==> src/rtl/simd_lane_acc_if.sv <==
// simd_lane_acc_if: control, beat-input and result-output bundle for the
// lane-wise SIMD accumulator. The master side is the upstream adder plus
// the downstream consumer; the slave side is the accumulator itself.
interface simd_lane_acc_if #(
    parameter int LEN_W = 4
);
    // Run control, sampled by the accumulator only while idle
    logic             start;
    logic [LEN_W-1:0] len;
    logic             h;
    logic             c;
    logic             x;

    // Beat input from the SIMD adder
    logic             in_valid;
    logic             in_ready;
    logic [7:0]       in_sum;
    logic             in_cout;

    // Accumulated result towards the consumer
    logic             out_valid;
    logic             out_ready;
    logic [7:0]       out_acc;
    logic [3:0]       out_ovf;
    logic             busy;

    modport master (
        output start, len, h, c, x,
        output in_valid, in_sum, in_cout,
        output out_ready,
        input  in_ready, out_valid, out_acc, out_ovf, busy
    );

    modport slave (
        input  start, len, h, c, x,
        input  in_valid, in_sum, in_cout,
        input  out_ready,
        output in_ready, out_valid, out_acc, out_ovf, busy
    );
endinterface

==> src/rtl/simd_lane_acc.sv <==
// simd_lane_acc: accumulates a programmed number of packed 8-bit sums from
// the SIMD adder, lane by lane (1x8, 2x4 or 4x2), with per-lane sticky
// overflow flags. Carries never cross a lane boundary.
// Optional build macro SIMD_LANE_ACC_SAT_EN: when defined, a lane that
// carries saturates to all-ones instead of wrapping.
module simd_lane_acc #(
    parameter int LEN_W = 4
) (
    input  logic              clk,
    input  logic              rst,
    simd_lane_acc_if.slave    bus
);

    typedef enum logic [1:0] {
        S_IDLE = 2'd0,
        S_ACC  = 2'd1,
        S_DONE = 2'd2
    } state_e;

    typedef enum logic [1:0] {
        M_1X8 = 2'd0,
        M_2X4 = 2'd1,
        M_4X2 = 2'd2
    } mode_e;

    state_e           state_q;
    mode_e            mode_q;
    logic [LEN_W-1:0] len_q;
    logic [LEN_W-1:0] cnt_q;
    logic [LEN_W-1:0] cnt_d;
    logic [7:0]       acc_q;
    logic [7:0]       acc_d;
    logic [3:0]       ovf_q;
    logic [3:0]       ovf_d;
    logic             in_ready_q;
    logic             out_valid_q;
    logic             busy_q;
    logic             beat_fire;

    // X wins over everything; no flags at all also means one wide lane.
    function automatic mode_e mode_decode(input logic hh, input logic cc, input logic xx);
        mode_e m;
        if (xx || (!hh && !cc)) begin
            m = M_1X8;
        end else if (hh) begin
            m = M_2X4;
        end else begin
            m = M_4X2;
        end
        return m;
    endfunction

    // Lane-partitioned add. Returns {lane carries, packed lane sums}.
    // In 1x8 mode the adder's own carry-out also marks lane 0 as overflowed,
    // but only a carry out of the accumulator lane triggers saturation.
    function automatic logic [11:0] lane_add(input logic [7:0] a,
                                             input logic [7:0] b,
                                             input mode_e      m,
                                             input logic       cout);
        logic [7:0] sum;
        logic [3:0] ovf;
        logic [8:0] s8;
        logic [4:0] s4;
        logic [2:0] s2;
        sum = '0;
        ovf = '0;
        s8  = '0;
        s4  = '0;
        s2  = '0;
        case (m)
            M_2X4: begin
                for (int i = 0; i < 2; i++) begin
                    s4 = {1'b0, a[4*i +: 4]} + {1'b0, b[4*i +: 4]};
                    sum[4*i +: 4] = s4[3:0];
                    ovf[i] = s4[4];
`ifdef SIMD_LANE_ACC_SAT_EN
                    if (s4[4]) begin
                        sum[4*i +: 4] = 4'hF;
                    end
`endif
                end
            end
            M_4X2: begin
                for (int i = 0; i < 4; i++) begin
                    s2 = {1'b0, a[2*i +: 2]} + {1'b0, b[2*i +: 2]};
                    sum[2*i +: 2] = s2[1:0];
                    ovf[i] = s2[2];
`ifdef SIMD_LANE_ACC_SAT_EN
                    if (s2[2]) begin
                        sum[2*i +: 2] = 2'h3;
                    end
`endif
                end
            end
            default: begin
                s8 = {1'b0, a} + {1'b0, b};
                sum = s8[7:0];
                ovf[0] = s8[8] | cout;
`ifdef SIMD_LANE_ACC_SAT_EN
                if (s8[8]) begin
                    sum = 8'hFF;
                end
`endif
            end
        endcase
        return {ovf, sum};
    endfunction

    // A beat is taken whenever the block is accumulating and upstream offers one;
    // in_ready is exactly "state is ACC", so no combinational path from in_valid.
    assign beat_fire = (state_q == S_ACC) && bus.in_valid;
    assign cnt_d     = cnt_q + {{(LEN_W-1){1'b0}}, 1'b1};

    // Next accumulator value and sticky overflow for the beat on the bus
    always_comb begin
        logic [11:0] res;
        res   = lane_add(acc_q, bus.in_sum, mode_q, bus.in_cout);
        acc_d = res[7:0];
        ovf_d = ovf_q | res[11:8];
    end

    // Control FSM with registered handshake outputs and result registers
    always_ff @(posedge clk) begin
        if (rst) begin
            state_q     <= S_IDLE;
            mode_q      <= M_1X8;
            len_q       <= '0;
            cnt_q       <= '0;
            acc_q       <= '0;
            ovf_q       <= '0;
            in_ready_q  <= 1'b0;
            out_valid_q <= 1'b0;
            busy_q      <= 1'b0;
        end else begin
            case (state_q)
                S_IDLE: begin
                    if (bus.start) begin
                        acc_q  <= '0;
                        ovf_q  <= '0;
                        cnt_q  <= '0;
                        len_q  <= bus.len;
                        mode_q <= mode_decode(bus.h, bus.c, bus.x);
                        busy_q <= 1'b1;
                        if (bus.len == '0) begin
                            state_q     <= S_DONE;
                            out_valid_q <= 1'b1;
                        end else begin
                            state_q    <= S_ACC;
                            in_ready_q <= 1'b1;
                        end
                    end
                end
                S_ACC: begin
                    if (beat_fire) begin
                        acc_q <= acc_d;
                        ovf_q <= ovf_d;
                        cnt_q <= cnt_d;
                        if (cnt_d == len_q) begin
                            state_q     <= S_DONE;
                            in_ready_q  <= 1'b0;
                            out_valid_q <= 1'b1;
                        end
                    end
                end
                S_DONE: begin
                    if (bus.out_ready) begin
                        state_q     <= S_IDLE;
                        out_valid_q <= 1'b0;
                        busy_q      <= 1'b0;
                    end
                end
                default: begin
                    state_q     <= S_IDLE;
                    in_ready_q  <= 1'b0;
                    out_valid_q <= 1'b0;
                    busy_q      <= 1'b0;
                end
            endcase
        end
    end

    assign bus.in_ready  = in_ready_q;
    assign bus.out_valid = out_valid_q;
    assign bus.out_acc   = acc_q;
    assign bus.out_ovf   = ovf_q;
    assign bus.busy      = busy_q;

endmodule

==> src/flat_wrapper.sv <==
// flat-port wrapper written by rule: the top's interface ports become plain ports
module simd_lane_acc_flat 
#(
    parameter int LEN_W = 4
)
  (clk, rst, bus_start, bus_len, bus_h, bus_c, bus_x, bus_in_valid, bus_in_sum, bus_in_cout, bus_out_ready, bus_in_ready, bus_out_valid, bus_out_acc, bus_out_ovf, bus_busy);
  simd_lane_acc_if #(.LEN_W(LEN_W)) bus_i ();
  input  logic clk;
  input  logic rst;
  input wire logic [$bits(bus_i.start)-1:0] bus_start;
  input wire logic [$bits(bus_i.len)-1:0] bus_len;
  input wire logic [$bits(bus_i.h)-1:0] bus_h;
  input wire logic [$bits(bus_i.c)-1:0] bus_c;
  input wire logic [$bits(bus_i.x)-1:0] bus_x;
  input wire logic [$bits(bus_i.in_valid)-1:0] bus_in_valid;
  input wire logic [$bits(bus_i.in_sum)-1:0] bus_in_sum;
  input wire logic [$bits(bus_i.in_cout)-1:0] bus_in_cout;
  input wire logic [$bits(bus_i.out_ready)-1:0] bus_out_ready;
  output wire logic [$bits(bus_i.in_ready)-1:0] bus_in_ready;
  output wire logic [$bits(bus_i.out_valid)-1:0] bus_out_valid;
  output wire logic [$bits(bus_i.out_acc)-1:0] bus_out_acc;
  output wire logic [$bits(bus_i.out_ovf)-1:0] bus_out_ovf;
  output wire logic [$bits(bus_i.busy)-1:0] bus_busy;
  assign bus_i.start = bus_start;
  assign bus_i.len = bus_len;
  assign bus_i.h = bus_h;
  assign bus_i.c = bus_c;
  assign bus_i.x = bus_x;
  assign bus_i.in_valid = bus_in_valid;
  assign bus_i.in_sum = bus_in_sum;
  assign bus_i.in_cout = bus_in_cout;
  assign bus_i.out_ready = bus_out_ready;
  assign bus_in_ready = bus_i.in_ready;
  assign bus_out_valid = bus_i.out_valid;
  assign bus_out_acc = bus_i.out_acc;
  assign bus_out_ovf = bus_i.out_ovf;
  assign bus_busy = bus_i.busy;
  simd_lane_acc #(.LEN_W(LEN_W)) u_core (.clk(clk), .rst(rst), .bus(bus_i));
endmodule
==> config.mk <==
export PLATFORM = ihp-sg13g2
export DESIGN_NAME = simd_lane_acc_flat
export DESIGN_NICKNAME = d
export VERILOG_FILES = /design/src/rtl/simd_lane_acc_if.sv /design/src/rtl/simd_lane_acc.sv /design/src/flat_wrapper.sv
export SDC_FILE = /design/constraint.sdc
export NUM_CORES = 1
export LEC_CHECK = 0
export ABC_CLOCK_PERIOD_IN_PS = 1400
export BUFFER_PORTS_ARGS = -buffer_cell sg13g2_buf_2
export CAP_MARGIN = 10
export CORE_MARGIN = 20
export CORE_UTILIZATION = 55
export CTS_CLUSTER_SIZE = 7
export DETAILED_ROUTE_END_ITERATION = 8
export PLACE_DENSITY = 0.74
export SLEW_MARGIN = 5
export SYNTH_ARGS = -nofsm -noshare
export SYNTH_HDL_FRONTEND = slang
export SYNTH_SLANG_ARGS = --single-unit
==> constraint.sdc <==
create_clock -name clk -period 1.4 [get_ports clk]
set_input_delay 0.07 -clock clk [delete_from_list [all_inputs] [get_ports clk]]
set_output_delay 0.07 -clock clk [all_outputs]
set_load 0.005 [all_outputs]
After elaboration in Yosys (flattened, before gate mapping)

Cells that the tools add are included.
Widths: inputs -> output; s select.

Word-level logic and storage cells: 79
Input bits: 21
Output and inout port bits: 15
Register bits after elaboration: 27

Reduce and logical (&&, ||, !) cells: 14
$add $sub $neg: 8
Muxes and demuxes: 33
Bitwise operators: 4
Eq/ne operators: 11

Operator list:

| cell                | count |
|---|---|
| $pmux 8 s2          | 2 |
| $mux 2              | 8 |
| $mux 8              | 2 |
| $pmux 4 s2          | 2 |
| $add 2x2->3         | 4 |
| $mux 4              | 3 |
| $add 4x4->5         | 2 |
| $mux 1              | 10 |
| $reduce_and 5->1    | 2 |
| $add 8x8->9         | 1 |
| $pmux 1 s3          | 3 |
| $ne 2x2->1 const B  | 4 |
| $pmux 2 s3          | 1 |
| $reduce_and 3->1    | 2 |
| $add 4x1->4 const B | 1 |
| $eq 2x1->1 const B  | 2 |
| $eq 2x2->1 const B  | 2 |
| $eq 4x4->1          | 1 |
| $logic_not 4->1     | 1 |
| $ne 2x1->1 const B  | 2 |
| $or 4x4->4          | 1 |
| $pmux 1 s2          | 2 |
| $reduce_and 4->1    | 1 |
| $logic_and 1x1->1   | 2 |
| 7 further kinds     | 9 |

Depth between registers and ports, before layout

Gate-level depths: netlist of run 1.

Depth in word-level cells: 6
Gate-level depth with buffers: 8

Worst setup path after synthesis of run 1

No wires, ideal clock.

Kind: reg-to-reg
Start point: reg u_core.acc_q[4], in the netlist u_core.bus.out_acc[4]
End point: reg u_core.acc_q[7], in the netlist u_core.bus.out_acc[7]
Data required time: 1.276 ns
Setup time: 0.124 ns
Slack: 0.362 ns
Arrival time: 0.914 ns
Cell stages (with the launch flop): 8
Buffers on the path: 1
Path through: dfrbpq_1 -> buf_8 -> a22oi_1 -> o21ai_1 -> a21oi_2 -> xnor2_1 -> nor3_1 -> or4_1

Cells in the longest elaborated chain, start to end: 4
Elaborated cells between the ends (all ways): 5

RTL lines:

| what                                       | RTL line                                 | source |
|---|---|---|
| from (decl)                                | simd_lane_acc.sv:31                      | `logic [7:0] acc_q;` |
| from (signal assigned)                     | simd_lane_acc.sv:129                     | `acc_q <= '0;` |
| from (signal assigned)                     | simd_lane_acc.sv:138                     | `acc_q <= '0;` |
| from (signal assigned)                     | simd_lane_acc.sv:155                     | `acc_q <= acc_d;` |
| $add 8x8->9 or $add 4x4->5 (tied branches) | simd_lane_acc.sv:96, simd_lane_acc.sv:73 |  |
| $pmux 8 s2 (*)                             | simd_lane_acc.sv:70                      | `case (m)` |
| $mux 8 (*)                                 | simd_lane_acc.sv:154                     | `if (beat_fire) begin` |
| $pmux 8 s2 (*)                             | simd_lane_acc.sv:135                     | `case (state_q)` |

Every way passes the cells marked *; elsewhere a longest branch is shown, timed or not. The select of a mux whose other input is x is not followed.
A chain may end at the register's enable or synchronous reset.

Final worst setup path of run 1

Start point: reg u_core.state_q[0]
End point: reg u_core.acc_q[5], in the netlist u_core.bus.out_acc[5]

Cells in the longest elaborated chain, start to end: 4
Elaborated cells between the ends (all ways): 8

RTL lines:

| what                       | RTL line                                   | source |
|---|---|---|
| from (decl)                | simd_lane_acc.sv:26                        | `state_e state_q;` |
| from (signal assigned)     | simd_lane_acc.sv:125                       | `state_q <= S_IDLE;` |
| from (signal assigned)     | simd_lane_acc.sv:145                       | `state_q <= S_DONE;` |
| from (signal assigned)     | simd_lane_acc.sv:148                       | `state_q <= S_ACC;` |
| $eq 2x1->1                 | simd_lane_acc.sv:111, simd_lane_acc.sv:135 |  |
| $logic_and 1x1->1          | simd_lane_acc.sv:111                       | `assign beat_fire = (state_q == S_ACC) && bus.in_valid;` |
| $ne 2x1->1 (no line)       | n/a                                        |  |
| $reduce_and 3->1 (no line) | n/a                                        |  |

Several ways; a longest one is shown, not always the timed one.

==> metrics, run 1 <==
status=complete, no violations; crit path max fanout=7; number of I/O pins=36; Vias=2014; Reg clk slew, reported paths=50 ps; CTS Sinks=27; Yosys cell types=36; die height=122 um; Chip Width=122 um; TritonCTS clock tree=built; max frequency=798 MHz; commonest non-fill, non-tap cell in the layout=buf_2; share of layout cells above drive strength 1=14.7%; Ant. Diodes=0; VDD IR max=3360 uV; Setup Viol. Count Final=0; final-report max-slew violation count=0; Via density=5.94; final worst slack=148 ps; Clk Latency, worst-skew pair=200 ps; hold slack=50.9 ps; DR DRC count=0; Seq/Total Area, Yosys=35.7%; FF+latch count, synth=27; clk buf depth=2; crit-path cells=nand3b_1, buf_1, buf_1, or4_1, a21oi_1, nand3b_1; DP Wirelength=5670 um; initial core utilization=57.3%; LEAKAGE=154 nW; CTS Hold Buffers Added=0; first drt pass iteration count=4; initial antenna violation count=0; Max-slew headroom=89.8%; predominant post-synthesis flop cell=dfrbpq_1; cells after synthesis=267; root buffer cell=buf_4; P per Cell Area=386 nW/um2; cts bufs inserted=5; GPL Wtd Cong=0.506; Place WS=148 ps; clock skew=5.37 ps; CTS HTree Levels=2; yosys warns=1; # placed instances=333; actual slew at the worst max-slew pin=255 ps; unrepaired setup endpoints after global routing=false; global-route wire length before repair=11500 um; Die Area=14900 um2; Worst EP required=1480 ps; First DRT Iteration DRCs=67; Total Routed Length=7110 um; CP arrival=1340 ps; core area=6480 um2; Crit. End Element=register; Final Cycle Share=89.5%; number of I/O port buffers=35; storage element area=1320 um2; critical path startpoint category=register; largest net degree at the start of global routing=9; min Tclk post-route=1250 ps; kind of critical path=reg2reg; total gr overflow=0; TNS Setup=0 ps; max-fanout violation count=0; nets=361; Total GRT Usage=6.91%; footprint of the multi-input gates=2160 um2; # resized after CTS=0; post-route ant nets=0; Tap Cells=0; worst min path class=in2reg; Mapped Avg Cell Area=13.9 um2; Slowest cell on crit path=dfrbpq_1; Final Hold Fails=0; Area Growth Syn to Fin=15.0%; Layout Cells excl Fill=339; Rows=21; max-cap violation count=0; Worst path max stage delay=250 ps; fillers=349; Routed WL per cell=21.0 um; commonest non-fill, non-tap cells in the layout=buf_2, a21oi_1, dfrbpq_1, tiehi, nand2_1; Post-CTS Setup Bufs=0; post-synth design cell area=3710 um2; vias in the first global route=2027
[critical path, delay by kind of cell, from the launching register on]
kind,cells,cell delay (ps)
buffers and inverters,2,320
AOI/OAI and AO/OA,1,80
and+or+nand+nor,3,490
DFF,1,250
[synthesized netlist by cell type, types with 2 or more instances]
| cell type | count | area (um2) |
|---|---|---|
| and2_1 | 8 | 72.6 |
| buf_8 | 3 | 70.8 |
| o21ai_1 | 17 | 154 |
| nor2b_2 | 2 | 25.4 |
| or4_1 | 5 | 72.6 |
| nor2_2 | 3 | 32.7 |
| or3_1 | 3 | 38.1 |
| a21oi_2 | 2 | 29.0 |
| a21oi_1 | 30 | 272 |
| nand3_1 | 11 | 99.8 |
| xnor2_1 | 6 | 87.1 |
| a221oi_1 | 8 | 116 |
| a21o_1 | 6 | 76.2 |
| nand2_1 | 25 | 181 |
| nand2b_1 | 5 | 45.4 |
| a22oi_1 | 5 | 54.2 |
| nor2b_1 | 9 | 81.6 |
| dfrbpq_1 | 27 | 1320 |
| nor4_1 | 3 | 32.7 |
| nor3_1 | 14 | 127 |
| nand3b_1 | 8 | 102 |
| buf_4 | 2 | 29.0 |
| and4_1 | 2 | 29.0 |
| or2_1 | 9 | 81.6 |
| mux2_1 | 3 | 54.4 |
| buf_1 | 5 | 36.3 |
| xor2_1 | 5 | 72.6 |
| nor2_1 | 21 | 152 |
| inv_1 | 13 | 70.8 |
[final timing paths]
| check | depth (start not counted) | start | slack (ps) | endpoint |
|---|---|---|---|---|
| min | 3 | bus_len[3] | 50 | u_core.len_q[3] |
| min reg2reg | 2 | u_core.bus.out_ovf[2] | 300 | u_core.bus.out_ovf[2] |
| max | 6 | u_core.state_q[0] | 150 | u_core.bus.out_acc[5] |
| max reg2reg | 6 | u_core.state_q[0] | 150 | u_core.bus.out_acc[5] |
[sequential cells by signal, summed over array words and instances (netlist names)]
signal,count
u_core.state_q,2
u_core.cnt_q,4
u_core.mode_q,2
u_core.bus.in_ready,1
u_core.len_q,4
u_core.bus.out_acc,8
u_core.bus.out_ovf,4
u_core.bus.out_valid,1
u_core.bus.busy,1
[cell type report]
| class | count | area share [%] |
|---|---|---|
| Inverter | 13 | 1.66 |
| Clock buffer | 5 | 1.70 |
| Clock inverter | 1 | 0.128 |
| Sequential cell | 27 | 31.0 |
| Timing Repair Buffer | 51 | 10.2 |
| Tie cell | 27 | 4.60 |
| Multi-Input combinational cell | 215 | 50.7 |
[metrics by stage]
| step | utilization, % | cell area (um2) | power (mW) |
|---|---|---|---|
| after floorplan | - | 3900 | 1.27 |
| after global placement | 64.6 | 4190 | 1.35 |
| after detailed placement | 64.6 | 4190 | 1.35 |
| after CTS | 65.8 | 4260 | 1.66 |
| after global routing | 65.8 | 4260 | 1.72 |
| final | 65.8 | 4260 | 1.65 |
[kinds of logic after synthesis]
| kind of cell | after synthesis | synth area share, % |
|---|---|---|
| DFF | 27 | 35.7 |
| other | 1 | 0.196 |
| xor gates and xnor gates | 11 | 4.31 |
| and+or+nand+nor | 133 | 33.6 |
| AOI/OAI and AO/OA | 68 | 18.9 |
| muxes | 3 | 1.47 |
| buffers and inverters | 24 | 5.82 |
[power breakdown]
part | internal, mW | switching [mW]
Sequential | 1.08 | 0.0228
Combinational | 0.102 | 0.136
Clock | 0.135 | 0.172
Total | 1.32 | 0.331
[metal layers]
layer   track usage, %  wire (um)  share of wire [%]
Metal3            10.9       3150                 44
Metal2            17.5       3820                 54
Metal5               0          0                  0
Metal4               0        133                1.9
(Power assumes the default switching activity.)
==> inputs of run 2 (changes only) <==
--- a/config.mk
+++ b/config.mk
@@ -12,7 +12,7 @@
 export CORE_UTILIZATION = 55
 export CTS_CLUSTER_SIZE = 7
 export DETAILED_ROUTE_END_ITERATION = 8
-export PLACE_DENSITY = 0.74
+export PLACE_DENSITY = 0.78
 export SLEW_MARGIN = 5
 export SYNTH_ARGS = -nofsm -noshare
 export SYNTH_HDL_FRONTEND = slang
==> run 2 against run 1 <==
Compared with the run above:
- fmax is 5.2% higher
- critical path depth unchanged
- wire length increased by 1.4%
- global-route usage increased by 0.078 points
- critical endpoint is now u_core.cnt_q[1]
==> metrics, run 2 (synthesis results as in run 1) <==
Critical Path Most Common Cell=buf_1; Final Hold Fails=0; # resized after CTS=0; commonest non-fill, non-tap cells in the layout=buf_2, a21oi_1, dfrbpq_1, tiehi, nand2_1; critical path startpoint category=register; status=complete, no violations; cts bufs inserted=5; unrepaired setup endpoints after global routing=false; Crit. End Element=register; crit path max fanout=8; Int Power=1.31 mW; max frequency=840 MHz; Die Area=14900 um2; post-route ant nets=0; number of I/O pins=36; VDD IR max=3570 uV; Routed WL per cell=21.4 um; Ant. Diodes=0; vias in the first global route=2025; DP Wirelength=5800 um; Worst EP required=1480 ps; commonest non-fill, non-tap cell in the layout=buf_2; number of I/O port buffers=35; Area Growth Syn to Fin=14.4%; min Tclk post-route=1190 ps; switching share of power=20.1%; Total GRT Usage=6.98%; Post-CTS Setup Bufs=0; initial antenna violation count=0; total gr overflow=0; worst path bufs/invs=3; final-report max-slew violation count=0; max reg flops=8; Top delay family on crit path=buffers and inverters; crit-path cells=buf_1, inv_1, nand2_1, buf_1, o21ai_1, a21oi_1; Max-slew headroom=88.4%; Chip Width=122 um; Reg clk slew, reported paths=50 ps; actual slew at the worst max-slew pin=291 ps; nets=358; global-route wire length before repair=11800 um; CTS HTree Levels=2; LEAKAGE=155 nW; largest net degree at the start of global routing=9; die height=122 um; Setup Viol. Count Final=0; First DRT Iteration DRCs=89; CTS Sinks=27; DR DRC count=0; TritonCTS clock tree=built; core area=6480 um2; Total Routed Length=7200 um; fillers=360; Vias=1998; Rows=21; Worst path max stage delay=240 ps; TNS Setup=0 ps; Slowest cell on crit path=dfrbpq_1; Clk Latency, worst-skew pair=200 ps; share of layout cells above drive strength 1=14.9%; clock skew=8.92 ps; logic gate share of total power=14.4%; Clk network pwr share=18.6%; clk buf depth=2; Tap Cells=0; kind of critical path=reg2reg; P per Cell Area=388 nW/um2; CTS Hold Buffers Added=0; worst min path class=in2reg; Via density=5.95; root buffer cell=buf_4; GPL Wtd Cong=0.496; Switching Power=330 uW; max-cap violation count=0; first drt pass iteration count=4; Final Cycle Share=85.0%; initial core utilization=57.3%; max-fanout violation count=0; sequential power share=67.0%; CP arrival=1270 ps; total power=1.64 mW
==> run 2: final timing paths <==
check / start / end / slack [ps] / cells past startpoint
min reg2reg: u_core.bus.out_ovf[2] / u_core.bus.out_ovf[2] / 290 / 2
max: u_core.state_q[1] / u_core.cnt_q[1] / 210 / 6
min: bus_len[2] / u_core.len_q[2] / 60 / 3
max reg2reg: u_core.state_q[1] / u_core.cnt_q[1] / 210 / 6
==> run 2: routing by layer <==
metal | up-vias | wire, um | GRT usage (%)
Metal2 | 898 | 3800 | 17.4
Metal1 | 1072 | - | -
Metal3 | 28 | 3280 | 11.3
Metal5 | - | 0 | 0
Metal4 | 0 | 117 | 0
==> run 2: area by class of cell <==
class	count	area, um2	share of cell area (%)
repair buffers	48	412	9.71
clock buffers	5	72.6	1.71
inverters	13	70.8	1.67
clock inverters	1	5.44	0.128
tie cells	27	196	4.62
flip-flops and latches	27	1320	31.2
multi-input cells	215	2160	51.0
==> run 2: metrics by stage <==
| step | instances | setup WS (ps) | hold WS [ps] | util [%] | instance area (um2) |
|---|---|---|---|---|---|
| 3_5_place_dp | 330 | 232 | 262 | 64.3 | 4160 |
| 5_1_grt | 336 | 72.1 | 49.3 | 65.5 | 4240 |
| 2_1_floorplan | 293 | 362 | 176 | - | 3900 |
| 4_1_cts | 336 | 210 | 46.4 | 65.5 | 4240 |
| 6_report | 336 | 210 | 55.2 | 65.5 | 4240 |
| 3_3_place_gp | 330 | 222 | 255 | 64.3 | 4160 |
==> run 2: power groups by stage <==
stage               Combinational (mW)  Clock, mW  Sequential (mW)
floorplan                        0.163          0             1.11
global placement                 0.230          0             1.12
detailed placement               0.234          0             1.12
CTS                              0.235      0.315             1.10
global route                     0.266      0.341             1.10
finish                           0.237      0.306             1.10
==> run 2: worst min-delay path, delay by kind of cell <==
kind,cells,cell delay [ps]
buf+inv,1,70
compound gates,1,50
simple gates,1,30
==> inputs of run 3 (changes only) <==
--- a/config.mk
+++ b/config.mk
@@ -12,6 +12,7 @@
 export CORE_UTILIZATION = 55
 export CTS_CLUSTER_SIZE = 7
 export DETAILED_ROUTE_END_ITERATION = 8
+export HOLD_SLACK_MARGIN = 0.15
 export PLACE_DENSITY = 0.78
 export SLEW_MARGIN = 5
 export SYNTH_ARGS = -nofsm -noshare
==> run 3 against run 2 <==
Compared with the run above:
- global-route usage grew 0.17 points
- combinational power is 8% higher
- critical path depth unchanged
- clock power barely moved
- sequential power is essentially flat
- final cell count is 3.3% higher
- clock skew about the same
- largest power group unchanged
- die area unchanged
==> metrics, run 3 (synthesis results as in run 1) <==
Die Area=14900 um2; Reg clk slew, reported paths=50 ps; DP Wirelength=5800 um; vias in the first global route=2064; max reg flops=8; placed inst area=4160 um2; min Tclk post-route=1290 ps; LEAKAGE=148 nW; VDD IR max=3540 uV; number of I/O port buffers=35; Max-slew headroom=88.4%; clk buf depth=2; number of I/O pins=36; crit-path cells=nor2b_2, nand2b_2, nor4_1, dlygate4sd3_1, a21oi_1, nor2_1; Total GRT Usage=7.15%; hold slack=176 ps; TritonCTS clock tree=built; P per Cell Area=375 nW/um2; TNS Setup=0 ps; clock skew=8.83 ps; First DRT Iteration DRCs=96; Final Cycle Share=91.8%; Tap Cells=0; post-route ant nets=0; initial core utilization=57.3%; share of layout cells above drive strength 1=14.7%; Ant. Diodes=0; Rows=21; commonest non-fill, non-tap cells in the layout=buf_2, a21oi_1, dfrbpq_1, tiehi, nand2_1; Via density=5.88; CTS Sinks=27; Vias=2040; Place WS=232 ps; commonest non-fill, non-tap cell in the layout=buf_2; crit path max fanout=7; Worst EP required=1480 ps; global-route wire length before repair=12100 um; largest net degree at the start of global routing=9; Total Routed Length=7400 um; critical path startpoint category=register; Crit. End Element=register; worst min path class=in2reg; GPL Wtd Cong=0.496; final worst slack=115 ps; status=complete, no violations; CP arrival=1360 ps; max-fanout violation count=0; max-cap violation count=0; final-report max-slew violation count=0; core area=6480 um2; Setup Viol. Count Final=0; Post-CTS Setup Bufs=0; Area Growth Syn to Fin=19.4%; Slowest cell on crit path=dlygate4sd3_1; final instance area=4430 um2; worst path bufs/invs=1; kind of critical path=reg2reg; Worst path max stage delay=420 ps; actual slew at the worst max-slew pin=292 ps; # placed instances=330; Routed WL per cell=21.3 um; unrepaired setup endpoints after global routing=false; fillers=342; first drt pass iteration count=4; CTS HTree Levels=2; DR DRC count=0; Final Hold Fails=0; root buffer cell=buf_4; Util after Layout=68.3%; total gr overflow=0; max frequency=778 MHz; Layout Cells excl Fill=347; cts bufs inserted=5; initial antenna violation count=0; Clk Latency, worst-skew pair=200 ps; Top delay family on crit path=simple AND/OR/NAND/NOR gates; total power=1.66 mW; die height=122 um; nets=369; Chip Width=122 um
[run 3: cell count changes in the layout (fill, tap and decap cells not counted)]
cell / previous run / this run
dlygate4sd3_1: 0 / 11
nand2b_1: 5 / 4
nand2b_2: 0 / 1
[run 3: where the power goes]
| part | switching [mW] | total (mW) | internal (mW) |
|---|---|---|---|
| combinational | 0.138 | 0.255 | 0.117 |
| sequential | 0.0233 | 1.10 | 1.08 |
| clock | 0.170 | 0.305 | 0.135 |
[run 3: area by class of cell]
| class | count | area [um2] | share of cell area (%) |
|---|---|---|---|
| clock buffer | 5 | 72.6 | 1.64 |
| timing repair buffer | 59 | 591 | 13.4 |
| clock inverter | 1 | 5.44 | 0.123 |
| multi-input combinational | 215 | 2170 | 49.0 |
| inverter | 13 | 70.8 | 1.60 |
| tie | 27 | 196 | 4.43 |
| sequential | 27 | 1320 | 29.9 |
[run 3: final timing paths]
kind                            slack (ps)                    end                  start  cells after the start
worst max register to register         110       u_core.mode_q[1]      u_core.state_q[1]                      6
worst max-delay path                   110       u_core.mode_q[1]      u_core.state_q[1]                      6
worst min register to register         290  u_core.bus.out_ovf[2]  u_core.bus.out_ovf[2]                      2
worst min-delay path                   180  u_core.bus.out_acc[0]          bus_in_sum[0]                      5
[run 3: routing by layer]
| layer | global-route usage, % | wire length, um |
|---|---|---|
| Metal5 | 0 | 0 |
| Metal4 | 0 | 163 |
| Metal3 | 11.2 | 3290 |
| Metal2 | 18.2 | 3940 |
[run 3: tightest hold or removal path: stages]
cell      delay [ps]
buf_2             70
nand2b_1          40
o21ai_1           50
a22oi_1           60
nor2_1            40
[run 3: timing repair]
item,CTS,global route
hold endpoints to repair,11,0
endpoints found under the setup margin,0,1
hold buffers,11,0
resized for setup,0,1
